### src/rtl/pwm_channel_scheduler_pkg.sv
// Shared types for the PWM channel scheduler: FSM states, measurement result
// codes and a counter width helper.
package pwm_channel_scheduler_pkg;

    typedef enum logic [2:0] {
        ST_IDLE,
        ST_SYNC_LOW,
        ST_WAIT_RISE,
        ST_MEASURE,
        ST_UPDATE
    } state_e;

    typedef enum logic [1:0] {
        RES_OK,
        RES_OVERRANGE,
        RES_TIMEOUT
    } result_e;

    function automatic int unsigned count_width(input int unsigned max_value);
        return (max_value < 1) ? 1 : $clog2(max_value + 1);
    endfunction

endpackage

### src/rtl/pwm_input_sync.sv
// Parameterized-width two-flop synchronizer for asynchronous PWM inputs.
module pwm_input_sync #(
    parameter int unsigned WIDTH = 8
) (
    input  logic             clock_i,
    input  logic             reset_n_i,
    input  logic [WIDTH-1:0] async_i,
    output logic [WIDTH-1:0] sync_o
);

    logic [WIDTH-1:0] meta_q;
    logic [WIDTH-1:0] sync_q;

    always_ff @(posedge clock_i or negedge reset_n_i) begin
        if (!reset_n_i) begin
            meta_q <= '0;
            sync_q <= '0;
        end else begin
            meta_q <= async_i;
            sync_q <= meta_q;
        end
    end

    assign sync_o = sync_q;

endmodule

### src/rtl/pwm_channel_scheduler.sv
// Round-robin pulse-width measurement of NUM_CHANNELS PWM inputs with one
// shared timer and hysteresis classification into a per-channel state bit.
module pwm_channel_scheduler
    import pwm_channel_scheduler_pkg::*;
#(
    parameter int unsigned NUM_CHANNELS      = 8,
    parameter int unsigned MAX_COUNTER_VALUE = 2000,
    parameter int unsigned HIGH_COUNTER_VALUE = 1800,
    parameter int unsigned LOW_COUNTER_VALUE = 1200,
    parameter int unsigned TIMEOUT_VALUE     = 25000
) (
    input  logic                                   clock_i,
    input  logic                                   reset_n_i,
    input  logic                                   enable_i,
    input  logic [NUM_CHANNELS-1:0]                pwm_i,
    output logic [NUM_CHANNELS-1:0]                channel_state_o,
    output logic [NUM_CHANNELS-1:0]                channel_valid_o,
    output logic [$clog2(NUM_CHANNELS)-1:0]        active_channel_o,
    output logic [$clog2(MAX_COUNTER_VALUE+1)-1:0] pulse_width_o,
    output logic                                   result_strobe_o
);

    localparam int unsigned CW = $clog2(NUM_CHANNELS);
    localparam int unsigned PW = count_width(MAX_COUNTER_VALUE);
    localparam int unsigned TW = count_width(TIMEOUT_VALUE);

    state_e                  state_q,  state_d;
    result_e                 result_q, result_d;
    logic [CW-1:0]           chan_q,   chan_d;
    logic [TW-1:0]           timer_q,  timer_d;
    logic [PW-1:0]           meas_q,   meas_d;
    logic [PW-1:0]           width_q,  width_d;
    logic [NUM_CHANNELS-1:0] bits_q,   bits_d;
    logic [NUM_CHANNELS-1:0] valid_q,  valid_d;
    logic                    strobe_q, strobe_d;
    logic [NUM_CHANNELS-1:0] sync_w;
    logic                    sel_q;
    logic                    at_timeout;
    logic                    at_max;

    pwm_input_sync #(
        .WIDTH (NUM_CHANNELS)
    ) u_sync (
        .clock_i   (clock_i),
        .reset_n_i (reset_n_i),
        .async_i   (pwm_i),
        .sync_o    (sync_w)
    );

    assign at_timeout = (timer_q == TW'(TIMEOUT_VALUE));
    assign at_max     = (timer_q >= TW'(MAX_COUNTER_VALUE));

    always_ff @(posedge clock_i or negedge reset_n_i) begin
        if (!reset_n_i) begin
            state_q  <= ST_IDLE;
            result_q <= RES_OK;
            chan_q   <= '0;
            timer_q  <= '0;
            meas_q   <= '0;
            width_q  <= '0;
            bits_q   <= '0;
            valid_q  <= '0;
            strobe_q <= 1'b0;
            sel_q    <= 1'b0;
        end else begin
            state_q  <= state_d;
            result_q <= result_d;
            chan_q   <= chan_d;
            timer_q  <= timer_d;
            meas_q   <= meas_d;
            width_q  <= width_d;
            bits_q   <= bits_d;
            valid_q  <= valid_d;
            strobe_q <= strobe_d;
            // Select by the next channel so sel never carries a stale bit across a switch
            sel_q    <= sync_w[chan_d];
        end
    end

    always_comb begin
        state_d  = state_q;
        result_d = result_q;
        chan_d   = chan_q;
        timer_d  = timer_q;
        meas_d   = meas_q;
        width_d  = width_q;
        bits_d   = bits_q;
        valid_d  = valid_q;
        strobe_d = 1'b0;

        case (state_q)
            ST_IDLE: begin
                timer_d = '0;
                if (enable_i) state_d = ST_SYNC_LOW;
            end
            ST_SYNC_LOW, ST_WAIT_RISE: begin
                if (!enable_i) begin
                    state_d = ST_IDLE;
                    timer_d = '0;
                end else if (at_timeout) begin
                    state_d  = ST_UPDATE;
                    result_d = RES_TIMEOUT;
                    timer_d  = '0;
                end else if (state_q == ST_SYNC_LOW && !sel_q) begin
                    state_d = ST_WAIT_RISE;
                    timer_d = '0;
                end else if (state_q == ST_WAIT_RISE && sel_q) begin
                    state_d = ST_MEASURE;
                    timer_d = TW'(1);
                end else begin
                    timer_d = timer_q + TW'(1);
                end
            end
            ST_MEASURE: begin
                if (!enable_i) begin
                    state_d = ST_IDLE;
                    timer_d = '0;
                end else if (at_max) begin
                    state_d  = ST_UPDATE;
                    result_d = RES_OVERRANGE;
                    timer_d  = '0;
                end else if (!sel_q) begin
                    state_d  = ST_UPDATE;
                    result_d = RES_OK;
                    meas_d   = timer_q[PW-1:0];
                    timer_d  = '0;
                end else begin
                    timer_d = timer_q + TW'(1);
                end
            end
            ST_UPDATE: begin
                strobe_d = 1'b1;
                timer_d  = '0;
                case (result_q)
                    RES_OK: begin
                        valid_d[chan_q] = 1'b1;
                        width_d         = meas_q;
                        if (meas_q > PW'(HIGH_COUNTER_VALUE))     bits_d[chan_q] = 1'b1;
                        else if (meas_q < PW'(LOW_COUNTER_VALUE)) bits_d[chan_q] = 1'b0;
                    end
                    RES_OVERRANGE: begin
                        valid_d[chan_q] = 1'b0;
                        bits_d[chan_q]  = 1'b0;
                        width_d         = PW'(MAX_COUNTER_VALUE);
                    end
                    default: begin
                        valid_d[chan_q] = 1'b0;
                        bits_d[chan_q]  = 1'b0;
                        width_d         = '0;
                    end
                endcase
                chan_d  = (chan_q == CW'(NUM_CHANNELS - 1)) ? '0 : chan_q + CW'(1);
                state_d = enable_i ? ST_SYNC_LOW : ST_IDLE;
            end
            default: state_d = ST_IDLE;
        endcase
    end

    assign channel_state_o  = bits_q;
    assign channel_valid_o  = valid_q;
    assign active_channel_o = chan_q;
    assign pulse_width_o    = width_q;
    assign result_strobe_o  = strobe_q;

endmodule

### config.mk
export PLATFORM = ihp-sg13g2
export DESIGN_NAME = pwm_channel_scheduler
export DESIGN_NICKNAME = d
export VERILOG_FILES = /design/src/rtl/pwm_channel_scheduler_pkg.sv /design/src/rtl/pwm_input_sync.sv /design/src/rtl/pwm_channel_scheduler.sv
export SDC_FILE = /design/constraint.sdc
export NUM_CORES = 1
export LEC_CHECK = 0
export BUFFER_PORTS_ARGS = -buffer_cell sg13g2_buf_2
export CAP_MARGIN = 25
export CORE_AREA = 22 22 113 161
export CTS_CLUSTER_DIAMETER = 50
export DETAILED_ROUTE_END_ITERATION = 6
export DIE_AREA = 0 0 135 183
export PLACE_DENSITY = 0.77
export RECOVER_POWER = 100
export SLEW_MARGIN = 0
export SYNTH_ARGS = -nofsm -noshare
export SYNTH_HDL_FRONTEND = slang
export SYNTH_SLANG_ARGS = --single-unit
### constraint.sdc
create_clock -name clock_i -period 1.3 [get_ports clock_i]
set_clock_uncertainty 0.05 [all_clocks]
set_input_delay 0.26 -clock clock_i [delete_from_list [all_inputs] [get_ports clock_i]]
set_output_delay 0.26 -clock clock_i [all_outputs]
set_load 0.005 [all_outputs]
After elaboration in Yosys (flattened, before gate mapping)
Index checks and enable logic that the tools add are counted.
Widths: inputs -> output; s select.
{"block": "totals", "romBits": 0, "mem_bits_rw": 0, "mem_count": 0, "inputBits": 11, "word_cells": 92, "latch_bits": 0, "register_bits": 79}
{"block": "op_classes", "n_shift": 0, "order_cmp": 6, "reduce_logical": 14, "bitwise_logic": 7, "muxes": 36, "mul": 0, "n_div": 0, "eq_ne": 15, "n_addsub": 2}
{"operator": "$mux 15", "count": 7}
{"operator": "$pmux 15 s3", "count": 1}
{"operator": "$mux 8", "count": 4}
{"operator": "$mux 3", "count": 10}
{"operator": "$pmux 11 s2", "count": 1}
{"operator": "$and 8x8->8", "count": 2}
{"operator": "$or 8x8->8", "count": 2}
{"operator": "$add 15x1->15 const B", "count": 1}
{"operator": "$eq 15x15->1 const B", "count": 1}
{"operator": "$ge 15x11->1 const B", "count": 1}
{"operator": "$pmux 3 s4", "count": 1}
{"operator": "$gt 11x11->1 const B", "count": 1}
{"operator": "$lt 11x11->1 const B", "count": 1}
{"operator": "$mux 2", "count": 5}
{"operator": "$lt 3x4->1 const B", "count": 2}
{"operator": "$ne 2x2->1 const B", "count": 4}
{"operator": "$not 8->8", "count": 1}
{"operator": "$eq 3x2->1 const B", "count": 2}
{"operator": "$eq 3x3->1 const B", "count": 2}
{"operator": "$ne 3x3->1 const B", "count": 2}
{"operator": "$ne 5x5->1 const B", "count": 1}
{"operator": "$reduce_and 5->1", "count": 1}
{"operator": "$mux 1", "count": 4}
{"operator": "$ne 4x4->1 const B", "count": 1}
{"operator": "18 further kinds", "count": 22}

Logic depth before layout (Yosys ltp)
Gate-level depths: netlist (run 1).
{"block": "depth", "ltp_word": 9, "depth_mapped": 7, "ltp_nobuf": 6}

Modules after synthesis
A second synthesis (run 1) with hierarchy kept.
{"block": "hier_totals", "cells_unflattened": 324, "area_unflattened_um2": 6446.4}
{"mod": "pwm_channel_scheduler", "seq_area_each_um2": 3086.3, "area_each_um2": 5662.6, "cells_per_inst": 308, "instances": 1}
{"mod": "pwm_input_sync", "seq_area_each_um2": 783.8, "area_each_um2": 783.8, "cells_per_inst": 16, "instances": 1}

Worst setup path after synthesis (run 1)
OpenSTA, ideal clock, no wires.
{"block": "synth_path", "kind": "register to register", "from": "register timer_q[8]", "to": "register meas_q[8]", "setup_ns": 0.122, "period_less_slack_ns": 1.187, "slack_ns": 0.113, "stages_incl_launch_ff": 7, "t_arrival_ns": 1.015, "required_time_ns": 1.128, "path_cell_list": "dfrbpq_1 nand3_1 nor3_1 nor2_1 nand3b_1 buf_4 mux2_1"}
{"block": "synth_via", "elab_chain_cells": 3}
{"element": "start, declared", "line": "pwm_channel_scheduler.sv:30", "text": "logic [TW-1:0] timer_q, timer_d;"}
{"element": "start signal, assigned", "line": "pwm_channel_scheduler.sv:69", "text": "timer_q <= timer_d;"}
{"element": "$ge 15x11->1", "line": "pwm_channel_scheduler.sv:51", "text": "assign at_max = (timer_q >= TW'(MAX_COUNTER_VALUE));"}
{"element": "$not 1->1 (no source line)"}
{"element": "$reduce_and 4->1 (no source line)"}
{"element": "end signal, assigned", "line": "pwm_channel_scheduler.sv:70", "text": "meas_q <= meas_d;"}
{"element": "end, declared", "line": "pwm_channel_scheduler.sv:31", "text": "logic [PW-1:0] meas_q, meas_d;"}
Parallel ways exist; a longest one is shown, timed or not.
A chain may end at the register's enable or synchronous reset.

Final worst setup path (run 1)
{"block": "layout_path", "from": "register state_q[1]", "to": "register bits_q[5], in the netlist channel_state_o[5]"}
{"block": "layout_via", "elab_chain_cells": 2}
{"element": "start, declared", "line": "pwm_channel_scheduler.sv:27", "text": "state_e state_q, state_d;"}
{"element": "start signal, assigned", "line": "pwm_channel_scheduler.sv:66", "text": "state_q <= state_d;"}
{"element": "$eq 3x3->1", "line": "pwm_channel_scheduler.sv:91", "text": "case (state_q)"}
{"element": "$reduce_and 2->1 (no source line)"}
{"element": "end signal, assigned", "line": "pwm_channel_scheduler.sv:72", "text": "bits_q <= bits_d;"}
{"element": "end, declared", "line": "pwm_channel_scheduler.sv:33", "text": "logic [NUM_CHANNELS-1:0] bits_q, bits_d;"}
Every way passes these cells.

==> qor.txt, run 1 <==
outcome: finished with violations
failing checks: fanout limit
Die Y: 183 microns
Critical R2R Capture: channel_state_o[5]$_DFFE_PN0P_
total CTS buffers: 17
Yosys cell types: 34
Ys Warns: 1
Post-DRT Antenna Nets: 0
Port-buffer cells: 41
clock latency on the worst-skew pair: 0.33 ns
final worst slack: 0.06591 ns
Slew HR: 0.8736
Max Slew Vio Count: 0
area grow syn2layout: 20.22%
vias per std cell: 6.110
Synth Flop Type: dfrbpq_1
Initial DRC Count: 206
CP max stage cell: dfrbpq_2
Syn Area/Cell: 19.66 sq um
WL final: 11,710 microns
n_taps: 0
Max Root-Sink Buffers: 2
global-route wire length before repair: 18,270 microns
period utilization: 0.9493
vias: 2,890
Worst Path Required: 1.47 ns
fin cells: 473
commonest non-fill, non-tap cell in the layout: buf_1
vias in the first global route: 2,711
Starting Density: 0.5350
Mapped Cells: 336
# setup viols final: 0
setup slack, reg-to-reg: 0.07 ns
Least-Margin Pin Slew: 0.3169 ns
routability congestion estimate: 0.4921
Clk pin slew, worst setup/hold paths: 0.03 ns
die area: 24,710 sq um
Final Hold Violating Endpoints: 0
max-fanout violation count: 1
H-Tree Depth: 4
crit-path cells: buf_1, nor2_2, nand4_1, buf_1, or2_1, nor2_1, mux2_1
post-synth top area cell: dfrbpq_1
Peak VDD IR: 5.490 mV
Critical Path AT: 1.40 ns
Crit Path Max Fanout: 6
LEAKAGE: 321.0 nW
core area: 12,350 sq um
total power: 5.971 mW
initial antenna violation count: 0
Congestion Overflow GR: 0
HP Class: in -> reg
io pins: 42
post-placement setup slack: 0.009826 ns
fmax: 810.3 MHz
commonest cells after routing, fill and taps aside: buf_1, dfrbpq_1, o21ai_1
first-pass iteration count of the detailed router: 5
cells on worst reg2reg path: 7
CTS tree: built
Die X: 135 microns
MaxCap Viol Count: 0
# diodes: 0
share of layout cells above drive strength 1: 0.1078
Crit Path Category: reg -> reg
Total GRT Usage: 0.06816
crit-path max cell delay: 0.20 ns
CP startpoint: state_q[1]$_DFFE_PN0P_
dpl hpwl: 9061 microns
nets@finish: 485
PwrDens: 752.0 nW/um^2
DRC: 0
crit path capture: channel_state_o[5]$_DFFE_PN0P_
syn nets: 347
CTS root buffer: buf_4
Sink Count: 79
row count: 36
wire length per cell: 24.75 microns
Worst Setup Start Kind: flop
#FFs+latches synth: 79
post-layout minimum cycle time: 1.234 ns
Critical R2R Launch: state_q[1]$_DFFE_PN0P_
Synth top area share: 0.5860
largest net degree at the start of global routing: 17
final core occ: 0.6432
Seq/Total Area, Yosys: 0.5860
largest cells by area after synthesis: dfrbpq_1, mux2_1, o21ai_1, nand2_1, a21o_1
CP most frequent cell: buf_1
Synth Cell Area: 6604 sq um
CP Capture Type: flop
placed cell count: 428
flip-flops by register name, indices dropped and copies added, names as in the netlist:
signal / cells
result_strobe_o: 1
pulse_width_o: 11
channel_valid_o: 8
channel_state_o: 8
state_q: 3
timer_q: 15
u_sync.sync_o: 8
u_sync.meta_q: 8
meas_q: 11
result_q: 2
sel_q: 1
active_channel_o: 3
cells by family after synthesis:
family                 Yosys count  synth area share
AND/OR/NAND/NOR                129            0.1852
flip-flops                      79            0.5860
AO/OA/AOI/OAI                   63           0.09751
buffers and inverters           29           0.03681
multiplexers                    28           0.07692
XOR/XNOR                         8           0.01758
routing by layer:
metal	global-route usage	wire length, microns	up-vias
Metal1	-	-	1534
Metal3	0.08644	4228	62
Metal2	0.1994	7019	1292
Metal4	0	454	2
Metal5	0	2	-
critical path, delay by kind of cell, from the launching register on:
family,cells,cell delay (ns)
buffers and inverters,2,0.19
muxes,1,0.17
and+or+nand+nor,4,0.50
DFF,1,0.20
cell type report:
class,count,area [sq um]
timing repair buffer,133,1085
sequential,79,3876
clock buffer,17,391.9
inverter,15,83.46
multi-input combinational,228,2498
clock inverter,1,5.443
fill,618,4405
stage by stage:
stage / hold slack [ns] / setup TNS, ns / instance area, sq um
after detailed placement: 0.1350 / 0 / 7337
after CTS: 0.08534 / 0 / 7865
after global placement: 0.1344 / 0 / 7337
final: 0.1139 / 0 / 7940
after floorplan: 0.1336 / 0 / 6604
after global routing: 0.07585 / -0.01916 / 7940
what timing repair did:
item	4_1_cts	5_1_grt
hold buffers	8	0
gates resized for setup	0	7
setup buffers	0	19
endpoints found under the hold margin	8	0
setup endpoints to repair	0	17
power by group:
part | internal (mW) | total, mW | switching [mW]
Combinational | 0.344 | 0.814 | 0.470
Clock | 0.929 | 1.53 | 0.598
Sequential | 3.52 | 3.63 | 0.107
Total | 4.80 | 5.97 | 1.17
worst min-delay path by stage:
stage                          startpoint                         end  slack, ns  depth (start not counted)
6_report                         enable_i      state_q[0]$_DFFE_PN0P_       0.11                          3
5_1_grt                          enable_i      state_q[0]$_DFFE_PN0P_       0.08                          3
4_1_cts                          enable_i      state_q[0]$_DFFE_PN0P_       0.09                          3
3_5_place_dp   u_sync.meta_q[7]$_DFF_PN0_  u_sync.sync_o[7]$_DFF_PN0_       0.14                          0
3_3_place_gp   u_sync.meta_q[2]$_DFF_PN0_  u_sync.sync_o[2]$_DFF_PN0_       0.13                          0
2_1_floorplan  u_sync.meta_q[0]$_DFF_PN0_  u_sync.sync_o[0]$_DFF_PN0_       0.13                          0
synth_stat cells, types with 4 or more instances:
cell type	count
dfrbpq_1	79
o21ai_1	35
mux2_1	28
nand2_1	24
nor2_1	19
nand3_1	16
inv_1	14
nor3_1	13
a21o_1	12
nand4_1	10
nand2b_1	9
a21oi_1	8
and2_1	7
buf_2	6
xor2_1	6
a221oi_1	4
a22oi_1	4
buf_1	4
or2_1	4
(Power assumes the default switching activity.)
==> run 2: changes to the inputs <==
- CTS_BUF_LIST: default -> sg13g2_buf_8
==> run 2 against run 1 <==
  * The run still ends with fanout limit unresolved
  * Clock-buffer cell count did not move
  * Clock power barely moved
  * Worst hold slack got worse by 0.042 ns
  * Sequential power barely moved
  * Via count fell by 0.66%
  * Cell area fell by 1.8%
  * Die area did not move
  * Sequential share of layout area rose by 0.85 points
  * Combinational power barely moved
  * Worst setup slack got worse by 0.057 ns
  * First-iteration DRC count fell by 1.9%
  * Critical path type unchanged
==> qor.txt, run 2 (same netlist as run 1, synthesis figures left out) <==
outcome: finished with violations
failing checks: fanout limit
Largest register FFs: 15 (unchanged)
Top reg by flops: timer_q
H-Tree Depth: 4 (unchanged)
crit-path max cell delay: 0.24 ns (+0.04 ns)
MaxCap Viol Count: 0 (unchanged)
# diodes: 0 (unchanged)
GRT Max-Usage Layer: Metal2
DRC: 0 (unchanged)
PwrDens: 769.3 nW/um^2 (+2.3%)
Starting Density: 0.5350 (unchanged)
WL Metal2: 7160 microns (+2.0%)
HP Class: in -> reg
Metal2 Usage GRT: 0.1967 (-0.002649)
area grow syn2layout: 18.10%
first-pass iteration count of the detailed router: 4 (-1)
Total GRT Usage: 0.06683 (-0.001326)
post-layout minimum cycle time: 1.292 ns (+0.05743 ns)
Metal3 Wirelength: 4212 microns (-0.38%)
CP Capture Type: flop
WL final: 11,700 microns (about the same)
Metal4 Use GR: 0 (unchanged)
cells on worst reg2reg path: 7 (unchanged)
wire length per cell: 25.15 microns (+1.6%)
Crit Path Max Fanout: 5 (-1)
io pins: 42 (unchanged)
min-delay src: pwm_i[1]
hold depth: 1 (-2)
Crit Path Category: reg -> reg
max-fanout violation count: 1 (unchanged)
period utilization: 0.9935 (+0.04418)
vias per std cell: 6.174 (+1.1%)
global-route wire length before repair: 18,010 microns (-1.4%)
nets@finish: 477 (-1.6%)
core area: 12,350 sq um (unchanged)
Post-DRT Antenna Nets: 0 (unchanged)
Sink Count: 79 (unchanged)
Least-Margin Pin Slew: 0.3035 ns (-0.01341 ns)
CP most frequent cell: buf_1
final worst slack: 0.008484 ns (-0.05743 ns)
routability congestion estimate: 0.4921 (unchanged)
Initial DRC Count: 202 (-1.9%)
dpl hpwl: 9061 microns (unchanged)
n_taps: 0 (unchanged)
Final Hold Violating Endpoints: 0 (unchanged)
cts hold-fix bufs: 0 (-8)
Max Slew Vio Count: 0 (unchanged)
Die X: 135 microns (unchanged)
crit-path cells: buf_1, nor2_2, nand4_1, buf_1, or2_1, nor2_1, mux2_1
Critical Path AT: 1.35 ns (-0.05 ns)
CTS tree: built
# setup viols final: 0 (unchanged)
Slew HR: 0.8789 (+0.005348)
CP max stage cell: nand4_1
CTS root buffer: buf_8
Port-buffer cells: 41 (unchanged)
largest net degree at the start of global routing: 17 (unchanged)
Clk pin slew, worst setup/hold paths: 0.03 ns (about the same)
commonest cells after routing, fill and taps aside: buf_1, dfrbpq_1, o21ai_1
Critical R2R Capture: channel_state_o[5]$_DFFE_PN0P_
setup slack, reg-to-reg: 0.008 ns (-0.06 ns)
row count: 36 (unchanged)
clock latency on the worst-skew pair: 0.23 ns (-0.10 ns)
Peak VDD IR: 5.123 mV (-6.7%)
Die Y: 183 microns (unchanged)
Congestion Overflow GR: 0 (unchanged)
Metal3 Use GR: 0.08381 (-0.002633)
fin cells: 465 (-1.7%)
Max Root-Sink Buffers: 2 (unchanged)
Worst Setup Start Kind: flop
Critical R2R Launch: state_q[0]$_DFFE_PN0P_
initial antenna violation count: 0 (unchanged)
Min-Delay Endpoint: u_sync.meta_q[1]$_DFF_PN0_
fmax: 774.3 MHz (-4.4%)
Worst Path Required: 1.36 ns (-0.11 ns)
placed cell count: 428 (unchanged)
DR WL Metal4: 323 microns (-29%)
total CTS buffers: 17 (unchanged)
LEAKAGE: 326.9 nW (+1.8%)
die area: 24,710 sq um (unchanged)
post-placement setup slack: 0.009826 ns (unchanged)
commonest non-fill, non-tap cell in the layout: buf_1
share of layout cells above drive strength 1: 0.1011 (-0.006747)
vias: 2,871 (-0.66%)
vias in the first global route: 2,679 (-1.2%)
run 2: what timing repair did:
| item | in CTS | in global routing |
|---|---|---|
| setup buffers | 0 | 19 |
| endpoints found under the hold margin | 0 | 0 |
| resized for setup | 0 | 6 |
| endpoints found under the setup margin | 0 | 17 |
run 2: worst max-delay path by stage:
stage | endpoint | start | cells past startpoint | slack [ns]
2_1_floorplan | meas_q[8]$_DFFE_PN0P_ | timer_q[8]$_DFFE_PN0P_ | 6 | 0.11
3_3_place_gp | meas_q[3]$_DFFE_PN0P_ | enable_i | 6 | 0.06
3_5_place_dp | timer_q[6]$_DFFE_PN0P_ | state_q[1]$_DFFE_PN0P_ | 6 | 0.01
4_1_cts | timer_q[6]$_DFFE_PN0P_ | state_q[1]$_DFFE_PN0P_ | 6 | 0.01
5_1_grt | state_q[2]$_DFFE_PN0P_ | timer_q[3]$_DFFE_PN0P_ | 6 | -0.05
6_report | channel_state_o[5]$_DFFE_PN0P_ | state_q[0]$_DFFE_PN0P_ | 7 | 0.008
run 2: area by class of cell:
cell class              instances  area, sq um
fillers                       626         4545
flip-flops and latches         79         3874
multi-input cells             228         2484
repair buffers                125        952.6
clock buffers                  17        401.0
inverters                      15        83.46
clock inverters                 1        5.443
run 2: through the flow:
| stage | hold slack, ns | power [mW] | area (sq um) | setup TNS, ns | utilization |
|---|---|---|---|---|---|
| after floorplan | 0.1336 | 4.163 | 6604 | 0 | - |
| after global placement | 0.1344 | 4.393 | 7337 | 0 | 0.5944 |
| after detailed placement | 0.1350 | 4.423 | 7337 | 0 | 0.5944 |
| after CTS | 0.05715 | 5.983 | 7744 | 0 | 0.6273 |
| after global routing | 0.04743 | 6.226 | 7800 | -0.1478 | 0.6318 |
| final | 0.07150 | 6.001 | 7800 | 0 | 0.6318 |
run 2: per-layer routing:
metal,part of all wire,vias up
Metal4,0.028,0
Metal3,0.36,55
Metal1,-,1514
Metal5,0,-
Metal2,0.61,1302
run 2: where the power goes:
group / switching [mW] / total, mW / internal [mW]
Sequential: 0.112 / 3.64 / 3.53
Clock: 0.601 / 1.55 / 0.952
Combinational: 0.476 / 0.811 / 0.335
Total: 1.19 / 6.00 / 4.81
run 2: worst max-delay path: cells and delay by family (launching register included):
family	cells	cell delay, ns
flops	1	0.20
mux	1	0.17
simple gates	4	0.54
buf+inv	2	0.21
==> run 3: changes to the inputs <==
- CORE_AREA: 22 22 113 161 -> 22 22 115 163
- DIE_AREA: 0 0 135 183 -> 0 0 137 185
- clock period: 1.3 -> 1.05 ns (I/O delays scaled with it)
==> run 3 against run 2 <==
  * Sequential power increased by 23%
  * Largest power group unchanged
  * Combinational power is 58% higher
  * Global-route usage up 0.68 points
  * The flow finishes with violations (fanout limit, setup timing)
  * Clock power rose by 30%
  * Utilization grew 5.7 points
==> qor.txt, run 3 (same netlist as run 1, synthesis figures left out) <==
outcome: finished with violations
failing checks: fanout limit, setup timing
DRC: 0 (unchanged)
Peak VDD IR: 5.529 mV (+7.9%)
FF+latch area: 3899 sq um (+0.66%)
CTS tree: built
Die X: 137 microns (+1.5%)
CP Capture Type: flop
fin cells: 567 (+22%)
total CTS buffers: 17 (unchanged)
setup slack, reg-to-reg: -0.19 ns (-0.20 ns)
fmax: 807.4 MHz (+4.3%)
Final Hold Violating Endpoints: 0 (unchanged)
Metal2 Usage GRT: 0.2213 (+0.02453)
crit-path max cell delay: 0.24 ns (about the same)
min-delay src: u_sync.meta_q[4]$_DFF_PN0_
# diodes: 0 (unchanged)
final worst slack: -0.1885 ns (-0.1970 ns)
LEAKAGE: 314.8 nW (-3.7%)
Critical R2R Launch: timer_q[12]$_DFFE_PN0P_
PwrDens: 872.1 nW/um^2 (+13%)
GRT Max-Usage Layer: Metal2
Post-DRT Antenna Nets: 0 (unchanged)
Least-Margin Pin Slew: 0.2295 ns (-0.07400 ns)
Min Hold Slack: 0.1417 ns (+0.07015 ns)
Crit Path Max Fanout: 4 (-1)
hold depth: 0 (-1)
Fillers: 588 (-6.1%)
global-route wire length before repair: 20,590 microns (+14%)
Clk pin slew, worst setup/hold paths: 0.03 ns (about the same)
crit-path cells: or4_1, buf_2, buf_1, nor2_1, nand3b_1, buf_4, buf_8, mux2_1
Max Root-Sink Buffers: 2 (unchanged)
Max Slew Vio Count: 0 (unchanged)
Worst Setup Start Kind: flop
nets@finish: 565 (+18%)
share of layout cells above drive strength 1: 0.2011 (+0.09998)
n_taps: 0 (unchanged)
vias in the first global route: 3,132 (+17%)
Crit Path Category: reg -> reg
area grow syn2layout: 35.08%
period utilization: 1.180 (+0.1861)
Starting Density: 0.5097 (-0.02525)
dpl hpwl: 9837 microns (+8.6%)
io pins: 42 (unchanged)
Initial DRC Count: 267 (+32%)
H-Tree Depth: 4 (unchanged)
die area: 25,350 sq um (+2.6%)
RSZ-0062 raised after global routing: true
row count: 37 (+2.8%)
Min-Delay Endpoint: u_sync.sync_o[4]$_DFF_PN0_
Metal4 Use GR: 0.006414 (+0.006414)
vias: 3,256 (+13%)
Worst Path Required: 1.11 ns (-0.25 ns)
Largest register FFs: 15 (unchanged)
final core occ: 0.6886 (+0.05673)
CTS root buffer: buf_8
first-pass iteration count of the detailed router: 4 (unchanged)
WL final: 13,450 microns (+15%)
commonest non-fill, non-tap cell in the layout: buf_1
CP startpoint: timer_q[12]$_DFFE_PN0P_
total power: 7.781 mW (+30%)
cells on worst reg2reg path: 8 (+1)
HP Class: reg -> reg
Die Y: 185 microns (+1.1%)
largest net degree at the start of global routing: 17 (unchanged)
Sink Count: 79 (unchanged)
area of the multi-input gates: 2647 sq um (+6.6%)
Worst Path Buf+Inv: 4 (+2)
vias per std cell: 5.743 (-7.0%)
clock latency on the worst-skew pair: 0.23 ns (about the same)
core area: 12,960 sq um (+5.0%)
wire length per cell: 23.72 microns (-5.7%)
max-fanout violation count: 1 (unchanged)
Slew HR: 0.9085 (+0.02951)
Total GRT Usage: 0.07367 (+0.006836)
post-layout minimum cycle time: 1.239 ns (-0.05301 ns)
Congestion Overflow GR: 0 (unchanged)
placed cell count: 499 (+17%)
# setup viols final: 49 (+49)
Top Family by Delay on Critical Path: simple AND/OR/NAND/NOR gates
Critical R2R Capture: meas_q[2]$_DFFE_PN0P_
Critical Path AT: 1.29 ns (-0.06 ns)
initial antenna violation count: 0 (unchanged)
Metal3 Use GR: 0.08776 (+0.003956)
routability congestion estimate: 0.5075 (+3.1%)
CP max stage cell: or4_1
commonest cells after routing, fill and taps aside: buf_1, dfrbpq_1, o21ai_1
Port-buffer cells: 41 (unchanged)
Top reg by flops: timer_q
MaxCap Viol Count: 0 (unchanged)
[run 3: changes by cell type in the layout (fill, tap and decap cells not counted), sizes merged]
cell / change
inv: +14
buf: +80
dlygate4sd3: +8
[run 3: metal layers]
layer	wire (microns)	share of wire
Metal4	902	0.067
Metal3	4382	0.33
Metal2	8166	0.61
Metal5	0	0
[run 3: layout make-up]
cell class,instances,share of cell area
inverter,15,0.009152
clock buffer,17,0.04495
clock inverter,15,0.009152
sequential,79,0.4371
timing repair buffer,213,0.2030
multi-input combinational,228,0.2967
[run 3: worst register-to-register path, stage by stage, from the launching register on]
cell	delay (ns)
dfrbpq_2	0.20
or4_1	0.24
buf_2	0.10
buf_1	0.07
nor2_1	0.06
nand3b_1	0.09
buf_4	0.10
buf_8	0.08
mux2_1	0.13
[run 3: metrics by stage]
step / setup TNS (ns) / cell area (sq um) / setup WS [ns]
after floorplan: -1.321 / 6662 / -0.1014
after detailed placement: -4.840 / 7992 / -0.2180
after global routing: -8.913 / 8921 / -0.2375
after CTS: -3.706 / 8802 / -0.1230
final: -5.679 / 8921 / -0.1885
after global placement: -3.634 / 7992 / -0.1531
[run 3: power breakdown]
| group | internal (mW) | total, mW | switching [mW] |
|---|---|---|---|
| combinational | 0.577 | 1.28 | 0.705 |
| clock | 1.22 | 2.01 | 0.794 |
| sequential | 4.37 | 4.49 | 0.114 |
| total | 6.17 | 7.78 | 1.61 |
[run 3: worst max path at each step]
| stage | to | cells after the start |
|---|---|---|
| after floorplan | channel_state_o[7]$_DFFE_PN0P_ | 6 |
| after global placement | timer_q[2]$_DFFE_PN0P_ | 6 |
| after detailed placement | timer_q[1]$_DFFE_PN0P_ | 6 |
| after CTS | timer_q[1]$_DFFE_PN0P_ | 6 |
| after global routing | timer_q[3]$_DFFE_PN0P_ | 9 |
| final | meas_q[2]$_DFFE_PN0P_ | 8 |
[run 3: repair_timing]
item | 4_1_cts | 5_1_grt
hold endpoints to repair | 0 | 8
setup buffers | 28 | 7
setup endpoints to repair | 48 | 56
cloned | 0 | 0
pin swaps | 35 | 28
resized for setup | 33 | 23
hold buffers | 0 | 8
